### config.mk
export PLATFORM = asap7
export DESIGN_NAME = ll_multi_fifo
export DESIGN_NICKNAME = d
export VERILOG_FILES = /design/src/rtl/ll_multi_fifo.sv
export SDC_FILE = /design/constraint.sdc
export NUM_CORES = 1
export LEC_CHECK = 0
export BUFFER_PORTS_ARGS = -buffer_cell BUFx2_ASAP7_75t_R
export CAP_MARGIN = 20
export CORE_ASPECT_RATIO = 1.75
export CORE_UTILIZATION = 25
export CORNER = TC
export DETAILED_ROUTE_END_ITERATION = 10
export PLACE_DENSITY = 0.42
export SLEW_MARGIN = 20
export SYNTH_ARGS = -nofsm -noshare
export SYNTH_HDL_FRONTEND = slang
export SYNTH_SLANG_ARGS = --single-unit
### constraint.sdc
# times in ps, capacitances in fF
create_clock -name clk -period 465 [get_ports clk]
set_clock_uncertainty 10 [all_clocks]
set_input_delay 46.5 -clock clk [delete_from_list [all_inputs] [get_ports clk]]
set_output_delay 46.5 -clock clk [all_outputs]
set_load 1 [all_outputs]
### src/rtl/ll_multi_fifo.sv
// ll_multi_fifo: NUM_FIFOS logical FIFOs sharing one DEPTH-entry data memory.
// Each entry carries a next-pointer. Every FIFO is a singly linked list, and
// the free entries form one more linked list through the same next-pointers.
// Push and pop may be accepted in the same cycle. When the memory is full,
// a push can reuse the entry that a simultaneous pop releases.
module ll_multi_fifo #(
  parameter int WIDTH     = 8,
  parameter int DEPTH     = 8,
  parameter int NUM_FIFOS = 4,
  parameter int PTR_W     = $clog2(DEPTH),
  parameter int SEL_W     = $clog2(NUM_FIFOS),
  parameter int CNT_W     = $clog2(DEPTH + 1)
) (
  input  logic                       clk,
  input  logic                       rst,
  input  logic                       push_en,
  input  logic [SEL_W-1:0]           push_sel,
  input  logic [WIDTH-1:0]           data_in,
  input  logic                       pop_en,
  input  logic [SEL_W-1:0]           pop_sel,
  output logic                       full,
  output logic [NUM_FIFOS-1:0]       empty,
  output logic [NUM_FIFOS*CNT_W-1:0] count,
  output logic [CNT_W-1:0]           free_cnt,
  output logic [WIDTH-1:0]           data_out,
  output logic                       out_valid,
  output logic                       err
);

  logic [WIDTH-1:0] mem_q       [DEPTH];
  logic [WIDTH-1:0] mem_d       [DEPTH];
  logic [PTR_W-1:0] nxt_q       [DEPTH];
  logic [PTR_W-1:0] nxt_d       [DEPTH];
  logic [PTR_W-1:0] head_q      [NUM_FIFOS];
  logic [PTR_W-1:0] head_d      [NUM_FIFOS];
  logic [PTR_W-1:0] tail_q      [NUM_FIFOS];
  logic [PTR_W-1:0] tail_d      [NUM_FIFOS];
  logic [CNT_W-1:0] cnt_q       [NUM_FIFOS];
  logic [CNT_W-1:0] cnt_d       [NUM_FIFOS];
  logic [PTR_W-1:0] free_head_q, free_head_d;
  logic [PTR_W-1:0] free_tail_q, free_tail_d;
  logic [CNT_W-1:0] free_cnt_q,  free_cnt_d;
  logic [WIDTH-1:0] data_out_q,  data_out_d;
  logic             out_valid_q, out_valid_d;
  logic             err_q,       err_d;

  logic             push_in_range;
  logic             pop_in_range;
  logic             mem_full;
  logic             pa;
  logic             ua;
  logic             reuse;
  logic             take_free;
  logic             give_free;
  logic [PTR_W-1:0] freed;
  logic [PTR_W-1:0] target;

  // Decide which requests are accepted, judged only on the state before the edge.
  always_comb begin
    push_in_range = ({1'b0, push_sel} < (SEL_W + 1)'(NUM_FIFOS));
    pop_in_range  = ({1'b0, pop_sel} < (SEL_W + 1)'(NUM_FIFOS));
    mem_full      = (free_cnt_q == {CNT_W{1'b0}});
    pa            = pop_en & pop_in_range & (cnt_q[pop_sel] != {CNT_W{1'b0}});
    ua            = push_en & push_in_range & (~mem_full | pa);
    freed         = head_q[pop_sel];
    // With no free entry, a push may only go into the entry the pop just released.
    reuse         = ua & pa & mem_full;
    target        = reuse ? freed : free_head_q;
    take_free     = ua & ~reuse;
    give_free     = pa & ~reuse;
  end

  // Compute the next list, memory and output state from the accepted requests.
  always_comb begin
    mem_d       = mem_q;
    nxt_d       = nxt_q;
    head_d      = head_q;
    tail_d      = tail_q;
    cnt_d       = cnt_q;
    free_head_d = free_head_q;
    free_tail_d = free_tail_q;
    free_cnt_d  = free_cnt_q;

    // The pop side goes first, so that a push to the same FIFO can override head.
    if (pa) begin
      head_d[pop_sel] = nxt_q[freed];
      cnt_d[pop_sel]  = cnt_d[pop_sel] - CNT_W'(1);
    end else begin
      head_d[pop_sel] = head_d[pop_sel];
    end

    if (ua) begin
      mem_d[target] = data_in;
      if (cnt_q[push_sel] == {CNT_W{1'b0}}) begin
        head_d[push_sel] = target;
      end else begin
        nxt_d[tail_q[push_sel]] = target;
      end
      tail_d[push_sel] = target;
      cnt_d[push_sel]  = cnt_d[push_sel] + CNT_W'(1);
      // A single-entry FIFO popped and pushed together now holds only the new entry.
      if (pa && (pop_sel == push_sel) && (cnt_q[push_sel] == CNT_W'(1))) begin
        head_d[push_sel] = target;
      end else begin
        head_d[push_sel] = head_d[push_sel];
      end
    end else begin
      mem_d[target] = mem_d[target];
    end

    // Free list maintenance: take from the head, append released entries at the tail.
    case ({take_free, give_free})
      2'b10: begin
        free_head_d = nxt_q[free_head_q];
        free_cnt_d  = free_cnt_q - CNT_W'(1);
      end
      2'b01: begin
        if (free_cnt_q == {CNT_W{1'b0}}) begin
          free_head_d = freed;
        end else begin
          nxt_d[free_tail_q] = freed;
        end
        free_tail_d = freed;
        free_cnt_d  = free_cnt_q + CNT_W'(1);
      end
      2'b11: begin
        if (free_cnt_q == CNT_W'(1)) begin
          free_head_d = freed;
        end else begin
          free_head_d        = nxt_q[free_head_q];
          nxt_d[free_tail_q] = freed;
        end
        free_tail_d = freed;
      end
      default: begin
        free_cnt_d = free_cnt_q;
      end
    endcase

    data_out_d  = pa ? mem_q[freed] : data_out_q;
    out_valid_d = pa;
    err_d       = err_q | (push_en & ~ua) | (pop_en & ~pa);
  end

  // State registers; reset chains every entry into the free list in index order.
  always_ff @(posedge clk) begin
    if (rst) begin
      for (int i = 0; i < DEPTH; i++) begin
        mem_q[i] <= {WIDTH{1'b0}};
        nxt_q[i] <= PTR_W'(i + 1);
      end
      for (int f = 0; f < NUM_FIFOS; f++) begin
        head_q[f] <= {PTR_W{1'b0}};
        tail_q[f] <= {PTR_W{1'b0}};
        cnt_q[f]  <= {CNT_W{1'b0}};
      end
      free_head_q <= {PTR_W{1'b0}};
      free_tail_q <= PTR_W'(DEPTH - 1);
      free_cnt_q  <= CNT_W'(DEPTH);
      data_out_q  <= {WIDTH{1'b0}};
      out_valid_q <= 1'b0;
      err_q       <= 1'b0;
    end else begin
      mem_q       <= mem_d;
      nxt_q       <= nxt_d;
      head_q      <= head_d;
      tail_q      <= tail_d;
      cnt_q       <= cnt_d;
      free_head_q <= free_head_d;
      free_tail_q <= free_tail_d;
      free_cnt_q  <= free_cnt_d;
      data_out_q  <= data_out_d;
      out_valid_q <= out_valid_d;
      err_q       <= err_d;
    end
  end

  // Every output is a register or a simple decode of registers.
  always_comb begin
    for (int f = 0; f < NUM_FIFOS; f++) begin
      count[CNT_W*f +: CNT_W] = cnt_q[f];
      empty[f]                = (cnt_q[f] == {CNT_W{1'b0}});
    end
    full      = (free_cnt_q == {CNT_W{1'b0}});
    free_cnt  = free_cnt_q;
    data_out  = data_out_q;
    out_valid = out_valid_q;
    err       = err_q;
  end

endmodule

==> results of run 1 <==
## per-layer routing
layer,GRT usage (%),wire length (um),vias to the layer above,share of wire (%)
M1,-,-,4073,-
M5,2.063,110,0,2.7
M7,0,0,-,0
M6,0,0,0,0
M2,13.73,1345,6064,33
M3,18.53,2355,428,59
M4,1.297,204,57,5.1
## worst register-to-register path: cells and delay by family, from the launching register on
kind,cells,stage delay [ps]
flops,1,65
buf+inv,5,125
simple gates,3,85
compound gates,5,149
## through the flow
stage               std cells  total power, mW  setup TNS (ps)  setup WS [ps]
floorplan                1108           0.7999               0          23.01
global placement         1390           0.8941          -268.7         -11.60
detailed placement       1390           0.8936          -315.4         -13.19
CTS                      1430            1.443               0          21.86
global route             1430            1.472               0          7.144
finish                   1430            1.431               0          22.89
## cells in the final DEF (no fill, tap or decap), types with 2 or more instances in the layout
| cell type | n |
|---|---|
| AO221x1 | 5 |
| BUFx3 | 78 |
| BUFx6f | 22 |
| NAND2x1 | 154 |
| OR3x1 | 50 |
| CKINVDCx6p67 | 2 |
| OR2x2 | 10 |
| AO21x1 | 68 |
| OA21x2 | 44 |
| BUFx24 | 4 |
| AND3x1 | 46 |
| OA211x2 | 191 |
| AND2x2 | 78 |
| INVx1 | 84 |
| BUFx16f | 16 |
| INVx3 | 4 |
| AOI21x1 | 7 |
| XNOR2x2 | 9 |
| OA22x2 | 2 |
| INVx6 | 3 |
| AND4x1 | 5 |
| AO211x2 | 11 |
| AOI211x1 | 16 |
| NOR2x1 | 28 |
| OR3x2 | 4 |
| DFFHQNx1 | 148 |
| AO32x1 | 2 |
| BUFx2 | 58 |
| OAI21x1 | 26 |
| OR4x1 | 13 |
| XOR2x2 | 3 |
| OA31x2 | 3 |
## worst max path at each step
stage,startpoint,cells after the start,slack (ps),to
after floorplan,pop_sel[0],14,23,mem_q[37]$_SDFFE_PP0P_
after global placement,pop_sel[0],13,-12,head_q[6]$_SDFF_PP0_
after detailed placement,pop_sel[0],13,-13,head_q[6]$_SDFF_PP0_
after CTS,count[9]$_SDFF_PP0_,13,22,head_q[3]$_SDFF_PP0_
after global routing,count[9]$_SDFF_PP0_,13,7,head_q[3]$_SDFF_PP0_
final,count[9]$_SDFF_PP0_,13,23,head_q[3]$_SDFF_PP0_
## area by class of cell
type                       instances  area, um^2  area share [%]
inverter                          85       3.747           2.377
tap                              226       6.590           4.180
clock buffer                      22       7.261           4.605
sequential                       148       43.16           27.37
multi-input combinational        781       80.92           51.32
clock inverter                    10       1.735           1.100
timing repair buffer             158       14.26           9.044
## repair_timing
item / 4_1_cts / 5_1_grt
endpoints found under the hold margin: 64 / 0
setup buffers: 0 / 0
hold buffers: 8 / 0
## registers in the layout, indices dropped and copies added, names as in the netlist
signal / flops
mem_q: 64
head_q: 12
data_out: 8
free_tail_q: 3
out_valid: 1
free_cnt: 4
nxt_q: 24
count: 16
err: 1
tail_q: 12
free_head_q: 3
## power breakdown
part,leakage [nW],internal [mW],switching [mW]
logic,104,0.211,0.207
registers,32.8,0.437,0.0257
clock network,13.0,0.352,0.198
## cell families after synthesis
kind of cell           Yosys count  synth area share, %
AO/OA/AOI/OAI                  376                32.37
XOR/XNOR                        13                1.546
buffers and inverters          179                8.652
flip-flops                     148                31.77
AND/OR/NAND/NOR                392                25.65
==> results.md, run 1 <==
* Post-route DRC violation count at 0
* RSZ-0062 raised after global routing: false
* GRT Util Overall at 7.482%
* Reg2Reg Launch Point: count[9]$_SDFF_PP0_
* P&R area growth vs syn at 16.08%
* Minimum clock period at 442.1 ps
* Worst-path clk slew at 18 ps
* Syn Area/Cell at 0.1226 um^2
* Fin util at 29.45%
* Crit path buf inv count at 5
* Area leader, netlist: DFFHQNx1
* CTS tree: built
* Min-delay src: data_in[3]
* Max FO, Critical Path at 11
* Tightest Hold Check Type: in -> reg
* Cell variety after synth at 35
* Rel. slew slack at 51.05%
* HPWL after DPL at 2.976 mm
* Crit path arrival time at 504 ps
* WS Path Type: reg -> reg
* Setup crit end kind: flip-flop
* Sequential share of the synthesized area at 31.77%
* DRT iter0 DRCs at 211
* FF-to-FF End: head_q[3]$_SDFF_PP0_
* # diodes at 0
* Leakage at 149.3 nW
* Worst Path Required at 527 ps
* Period utilization at 95.08%
* Cell Area, Placed at 148.1 um^2
* Hold depth at 3
* Worst path top cell family by delay: compound AO/OA/AOI/OAI gates
* Post-route ant nets at 0
* Final GP Congestion at 0.5801
* Fraction of layout cells with a size suffix above 1 at 45.68%
* Wire length per cell at 2.808 um
* Clk sinks at 148
* Worst hold slack at 13.67 ps
* Yosys warning count at 1
* Vias per cell at 7.428
* Crit-path cells: INVx1 > OA211x2 > OR4x1 > BUFx6f > OA21x2 > OA21x2 > BUFx6f > BUFx6f > NAND2x1 > BUFx6f > OAI21x1 > AO21x1 > AND3x1
* Main synth FF type: DFFHQNx1
* Synth Cell Area at 135.8 um^2
* Synth area leaders: DFFHQNx1, OA211x2, NAND2x1, AND2x2, AO21x1
* Die width at 19.62 um
* Setup violators final at 0
* Top Ports at 51
* Layout fillers at 2471
* Die H at 32.83 um
* PostCTS Resize Cnt at 0
* Synth top cells by count: OA211x2, NAND2x1, DFFHQNx1
* Largest net degree at the start of global routing at 78
* Power per cell area at 9078 mW/mm^2
* Critical-path top delay cell: DFFHQNx1
* Vias at 10620
* Nets at 1207
* R2R depth at 13
* Final Max Slew Viols at 0
* Clk root buf: BUFx8
* Routed Wire Length at 4.016 mm
* PortBufs at 50
* Syn nets at 1124
* Core area at 535.5 um^2
* CP startpoint kind: flip-flop
* First-pass GRT wire length at 5.779 mm
* Seq cells post-synth at 148
* Top-count cell post-synth: OA211x2
* Peak VDD IR at 3440 uV
* Worst path max stage delay at 65 ps
* Initial Utilization at 25.37%
* CP most frequent cell: BUFx6f
* Clock Tree Buf Depth at 2
* Post-layout instance area at 157.7 um^2
* CTS Buf Count at 17
* Hold Vio Cnt, Final at 0
* H-tree level count at 4
* Die Footprint at 644.2 um^2
* Worst Tran Pin Value at 156.6 ps
* Ys async rst share at 0%
* R2R setup slack at 23 ps
* Worst Hold Endpoint: mem_q[11]$_SDFFE_PP0P_
* Row cnt at 113
* Drt first pass iters at 4
* Total gr overflow at 0
* Max-Cap Viols at 0
* Status: finished clean
* Post-synth top area share at 31.77%
* Clk Latency, worst-skew pair at 83 ps
* Number of global-route vias before repair at 9507
* Post-synthesis cell count at 1108
* Max Fclk at 2262 MHz
Note: power is estimated with default switching activity, not from simulation.
==> run 2, diff against run 1 <==
--- a/config.mk
+++ b/config.mk
@@ -8,11 +8,10 @@
 export BUFFER_PORTS_ARGS = -buffer_cell BUFx2_ASAP7_75t_R
 export CAP_MARGIN = 20
 export CORE_ASPECT_RATIO = 1.75
-export CORE_UTILIZATION = 25
+export CORE_UTILIZATION = 40
 export CORNER = TC
 export DETAILED_ROUTE_END_ITERATION = 10
-export PLACE_DENSITY = 0.42
-export SLEW_MARGIN = 20
+export PLACE_DENSITY = 0.58
 export SYNTH_ARGS = -nofsm -noshare
 export SYNTH_HDL_FRONTEND = slang
 export SYNTH_SLANG_ARGS = --single-unit
==> run 2 against run 1 <==
  * Clock power shrank 8.0%
  * Power is 3.4% lower
  * First-iteration DRC count grew 40%
  * Register-to-register slack got worse by 4 ps
  * Sequential power about the same
  * Count of clock-buffer cells in the layout increased by 3
  * Largest cell class unchanged
  * Highest routed layer unchanged
==> results.md, run 2 (synthesis results as in run 1) <==
* Setup violators final at 0 (unchanged)
* Top Ports at 51 (unchanged)
* Switching share of power at 29.54% (was 30.12%)
* CTS tree: built (unchanged)
* Psw at 0.4085 mW (was 0.4311 mW)
* Die Footprint at 420.1 um^2 (was 644.2 um^2)
* Drt first pass iters at 4 (unchanged)
* Clk Latency, worst-skew pair at 82 ps (was 83 ps)
* Die H at 26.38 um (was 32.83 um)
* Setup TNS at 0 ps (unchanged)
* Comb pwr share at 30.0% (was 29.3%)
* Vias per cell at 7.604 (was 7.428)
* Largest net degree at the start of global routing at 59 (was 78)
* Peak VDD IR at 2975 uV (was 3440 uV)
* Post-Place Cells at 1340 (was 1390)
* Clk root buf: BUFx8 (unchanged)
* Worst Tran Pin Value at 173.6 ps (was 156.6 ps)
* Number of global-route vias before repair at 9621 (was 9507)
* # diodes at 0 (unchanged)
* Total power at 1.383 mW (was 1.431 mW)
* Most common cell after layout, fill and taps aside: OA211x2 (unchanged)
* Minimum clock period at 446.6 ps (was 442.1 ps)
* Rel. slew slack at 45.76% (was 51.05%)
* Clk sinks at 148 (unchanged)
* Clock share of power at 36.6% (was 38.4%)
* PortBufs at 50 (unchanged)
* First-pass GRT wire length at 5.324 mm (was 5.779 mm)
* Cell Area, Placed at 146.4 um^2 (was 148.1 um^2)
* P_int at 0.9743 mW (was 1.000 mW)
* Worst Path Required at 519 ps (was 527 ps)
* Period utilization at 96.04% (was 95.08%)
* Tightest Hold Check Type: in -> reg (unchanged)
* Max FO, Critical Path at 9 (was 11)
* Hold Vio Cnt, Final at 0 (unchanged)
* PostCTS Resize Cnt at 0 (unchanged)
* WS Path Type: reg -> reg (unchanged)
* Post-route DRC violation count at 0 (unchanged)
* Power per cell area at 8942 mW/mm^2 (was 9078 mW/mm^2)
* Final non-filler cell total at 1380 (was 1430)
* DRT iter0 DRCs at 295 (was 211)
* Clock Tree Buf Depth at 2 (unchanged)
* Leakage at 147.1 nW (was 149.3 nW)
* Row cnt at 89 (was 113)
* Max-Cap Viols at 0 (unchanged)
* HPWL after DPL at 2.638 mm (was 2.976 mm)
* Fraction of layout cells with a size suffix above 1 at 45.59% (was 45.68%)
* Fin util at 46.37% (was 29.45%)
* Post-layout instance area at 154.7 um^2 (was 157.7 um^2)
* Wire length per cell at 2.594 um (was 2.808 um)
* Layout fillers at 1736 (was 2471)
* H-tree level count at 4 (unchanged)
* Post-route ant nets at 0 (unchanged)
* Final GP Congestion at 0.5886 (was 0.5801)
* CP startpoint kind: flip-flop (unchanged)
* Vias at 10490 (was 10620)
* Most frequent cells in the layout: OA211x2, NAND2x1, DFFHQNx1 (unchanged)
* GRT Util Overall at 10.35% (was 7.482%)
* Biggest register: mem_q (unchanged)
* Status: finished clean (unchanged)
* Core area at 333.5 um^2 (was 535.5 um^2)
* Crit path arrival time at 500 ps (was 504 ps)
* Worst-path clk slew at 13 ps (was 18 ps)
* Total gr overflow at 0 (unchanged)
* Nets at 1205 (was 1207)
* Initial Utilization at 40.73% (was 25.37%)
* R2R setup slack at 18 ps (was 23 ps)
* Sequential share of power at 33.5% (was 32.3%)
* Max Fclk at 2239 MHz (was 2262 MHz)
* Die width at 15.93 um (was 19.62 um)
* Largest register FFs at 64 (unchanged)
* Final Max Slew Viols at 0 (unchanged)
* Setup crit end kind: flip-flop (unchanged)
* RSZ-0062 raised after global routing: false (unchanged)
* CTS Buf Count at 17 (unchanged)
* P&R area growth vs syn at 13.86% (was 16.08%)
* Routed Wire Length at 3.580 mm (was 4.016 mm)
## run 2: per-stage QoR
stage               setup slack, ps  hold WS (ps)
global placement             -8.643         59.84
finish                        18.40         15.17
global route                  9.472         12.95
floorplan                     23.01         55.90
detailed placement           -10.43         59.11
CTS                           22.68         13.18
## run 2: power by group through the flow
stage          logic (mW)  clock network [mW]  registers, mW
4_1_cts             0.415               0.511          0.463
6_report            0.414               0.506          0.463
3_3_place_gp        0.411                   0          0.473
2_1_floorplan       0.330                   0          0.470
5_1_grt             0.432               0.522          0.464
3_5_place_dp        0.412                   0          0.473
## run 2: layer usage
metal	vias to the layer above	global-route usage (%)	wire [um]
M6	0	0	0
M5	0	3.657	144
M2	5944	19.11	1195
M3	412	24.63	2063
M1	4068	-	-
M7	-	0	0
M4	69	2.039	176
## run 2: final cells by class
type	count	area (um^2)	share of cell area (%)
Clock buffer	25	7.057	4.563
Clock inverter	7	0.6269	0.4054
Inverter	85	3.732	2.414
Multi-Input combinational cell	781	80.92	52.32
Sequential cell	148	43.16	27.91
Tap cell	178	5.190	3.356
Timing Repair Buffer	156	13.97	9.032
## run 2: worst max-delay path: stages (launching register included)
cell and delay (ps):
DFFHQNx1 66, INVx1 17, OA211x2 36, OR4x1 37
BUFx6f 23, OA21x2 37, XNOR2x1 27, AO22x1 27
AO221x1 48, AOI211x1 42, AND3x1 35, OR3x2 17
## run 2: path summary, 6_finish.rpt
path                                          start                     end  cells after the start
worst min-delay path                     data_in[3]  mem_q[51]$_SDFFE_PP0P_                      3
worst max register to register  count[1]$_SDFF_PP0_    count[15]$_SDFF_PP0_                     11
worst min register to register       err$_SDFF_PP0_          err$_SDFF_PP0_                      2
worst max-delay path            count[1]$_SDFF_PP0_    count[15]$_SDFF_PP0_                     11
## run 2: timing repair
action                    CTS  global route
hold buffers                8             0
hold endpoints to repair   60             0
setup buffers               0             0
==> run 3, diff against run 2 <==
--- a/config.mk
+++ b/config.mk
@@ -12,6 +12,7 @@
 export CORNER = TC
 export DETAILED_ROUTE_END_ITERATION = 10
 export PLACE_DENSITY = 0.58
+export RECOVER_POWER = 25
 export SYNTH_ARGS = -nofsm -noshare
 export SYNTH_HDL_FRONTEND = slang
 export SYNTH_SLANG_ARGS = --single-unit
==> run 3 against run 2 <==
  * Power down 0.14%
  * Worst setup slack worse by 0.091 ps
  * Sequential power about the same
  * Largest cell class unchanged
==> results.md, run 3 (synthesis results as in run 1) <==
* Status: finished clean (unchanged)
* Post-CTS setup buffers at 0 (unchanged)
* Vias per cell at 7.600 (was 7.604)
* Critical-path top delay cell: DFFHQNx1 (unchanged)
* Rel. slew slack at 44.95% (was 45.76%)
* Total power at 1.381 mW (was 1.383 mW)
* Post-Place Cells at 1340 (unchanged)
* P&R area growth vs syn at 13.64% (was 13.86%)
* P_int at 0.9728 mW (was 0.9743 mW)
* Comb pwr share at 29.9% (was 30.0%)
* WS Path Type: reg -> reg (unchanged)
* Clock share of power at 36.6% (about the same)
* Final non-filler cell total at 1380 (unchanged)
* Psw at 0.4080 mW (was 0.4085 mW)
* Clk root buf: BUFx8 (unchanged)
* Wire length per cell at 2.589 um (was 2.594 um)
* Final GP Congestion at 0.5886 (unchanged)
* Tightest Hold Check Type: in -> reg (unchanged)
* PostCTS Resize Cnt at 0 (unchanged)
* Drt first pass iters at 4 (unchanged)
* RSZ-0062 raised after global routing: false (unchanged)
* Layout fillers at 1745 (was 1736)
* Period utilization at 96.06% (was 96.04%)
* GRT Util Overall at 10.35% (unchanged)
* Largest register FFs at 64 (unchanged)
* Hold Vio Cnt, Final at 0 (unchanged)
* H-tree level count at 4 (unchanged)
* Most common cell after layout, fill and taps aside: OA211x2 (unchanged)
* Row cnt at 89 (unchanged)
* DRT iter0 DRCs at 289 (was 295)
* R2R depth at 11 (unchanged)
* Fraction of layout cells with a size suffix above 1 at 45.59% (unchanged)
* CP startpoint kind: flip-flop (unchanged)
* Post-route DRC violation count at 0 (unchanged)
* Die Footprint at 420.1 um^2 (unchanged)
* Max FO, Critical Path at 9 (unchanged)
* Clk sinks at 148 (unchanged)
* Most frequent cells in the layout: OA211x2, NAND2x1, DFFHQNx1 (unchanged)
* Top Ports at 51 (unchanged)
* Switching share of power at 29.54% (about the same)
* Total gr overflow at 0 (unchanged)
* Hold depth at 3 (unchanged)
* # diodes at 0 (unchanged)
* Max Fclk at 2239 MHz (about the same)
* Worst Tran Pin Value at 176.2 ps (was 173.6 ps)
* PortBufs at 50 (unchanged)
* Number of global-route vias before repair at 9621 (unchanged)
* Peak VDD IR at 2975 uV (about the same)
* Setup crit end kind: flip-flop (unchanged)
* First-pass GRT wire length at 5.324 mm (unchanged)
* Initial Utilization at 40.73% (unchanged)
* Max-Cap Viols at 0 (unchanged)
* Power per cell area at 8946 mW/mm^2 (was 8942 mW/mm^2)
* Final Max Slew Viols at 0 (unchanged)
* Leakage at 146.1 nW (was 147.1 nW)
* Crit-path cells: INVx1 > OA211x2 > OR4x1 > BUFx6f > OA21x2 > XNOR2x1 > AO22x1 > AO221x1 > AOI211x1 > AND3x1 > OR3x2 (unchanged)
* Worst-path clk slew at 13 ps (about the same)
* CTS Buf Count at 17 (unchanged)
* HPWL after DPL at 2.638 mm (unchanged)
* CTS tree: built (unchanged)
* Vias at 10490 (about the same)
* Clk Latency, worst-skew pair at 83 ps (was 82 ps)
* Worst path max stage delay at 66 ps (about the same)
* Setup violators final at 0 (unchanged)
* Largest net degree at the start of global routing at 59 (unchanged)
* Worst hold slack at 15.04 ps (was 15.17 ps)
* Worst Path Required at 519 ps (about the same)
* Die H at 26.38 um (unchanged)
* Sequential share of power at 33.5% (about the same)
* Nets at 1205 (unchanged)
* Core area at 333.5 um^2 (unchanged)
* Crit path arrival time at 500 ps (about the same)
* Minimum clock period at 446.7 ps (was 446.6 ps)
* Die width at 15.93 um (unchanged)
* Post-route ant nets at 0 (unchanged)
* Routed Wire Length at 3.573 mm (was 3.580 mm)
* Clock Tree Buf Depth at 2 (unchanged)
* Biggest register: mem_q (unchanged)
## run 3: cell count changes in the layout (fill, tap and decap cells not counted)
cell / delta
BUFx2: +16
BUFx3: -15
BUFx6f: -1
## run 3: worst paths after layout
kind                            start                    end  slack (ps)
setup reg to reg  count[1]$_SDFF_PP0_   count[15]$_SDFF_PP0_          18
hold reg to reg        err$_SDFF_PP0_         err$_SDFF_PP0_          58
setup / recovery  count[1]$_SDFF_PP0_   count[15]$_SDFF_PP0_          18
hold / removal             data_in[3]  mem_q[3]$_SDFFE_PP0P_          15
## run 3: per-stage QoR
step                cell area, um^2  TNS, ps  util (%)  worst slack [ps]
finish                        154.4        0     46.29             18.31
detailed placement            146.4   -251.2     43.89            -10.43
global placement              146.4   -230.4     43.89            -8.643
CTS                           154.7        0     46.37             22.68
global route                  154.4        0     46.29             9.472
floorplan                     135.8        0         -             23.01
## run 3: cell type report
type / count / area (um^2) / share of cell area, %
inverters: 85 / 3.732 / 2.418
repair buffers: 156 / 13.68 / 8.860
well taps: 178 / 5.190 / 3.363
clock inverters: 7 / 0.6269 / 0.4062
flip-flops and latches: 148 / 43.16 / 27.96
clock buffers: 25 / 7.057 / 4.572
multi-input cells: 781 / 80.92 / 52.42
## run 3: layer usage
layer / GRT usage [%] / wire, um / vias to the layer above
M7: 0 / 0 / -
M6: 0 / 0 / 0
M5: 3.657 / 146 / 0
M4: 2.039 / 184 / 73
M3: 24.63 / 2057 / 439
M2: 19.11 / 1184 / 5908
M1: - / - / 4068
## run 3: power groups by stage
stage	clock network (mW)	logic [mW]	registers (mW)
after floorplan	0	0.330	0.470
after global placement	0	0.411	0.473
after detailed placement	0	0.412	0.473
after CTS	0.511	0.415	0.463
after global routing	0.522	0.430	0.464
final	0.506	0.412	0.463
## run 3: what timing repair did
action,in CTS,in global routing
hold buffers,8,0
hold endpoints to repair,60,0
setup endpoints to repair,0,0
## run 3: critical path: cells and delay by family (launching register included)
| family | cells | cell delay [ps] |
|---|---|---|
| AOI/OAI and AO/OA | 5 | 190 |
| and+or+nand+nor | 3 | 90 |
| DFF | 1 | 66 |
| buffers and inverters | 2 | 39 |
| xor gates and xnor gates | 1 | 27 |
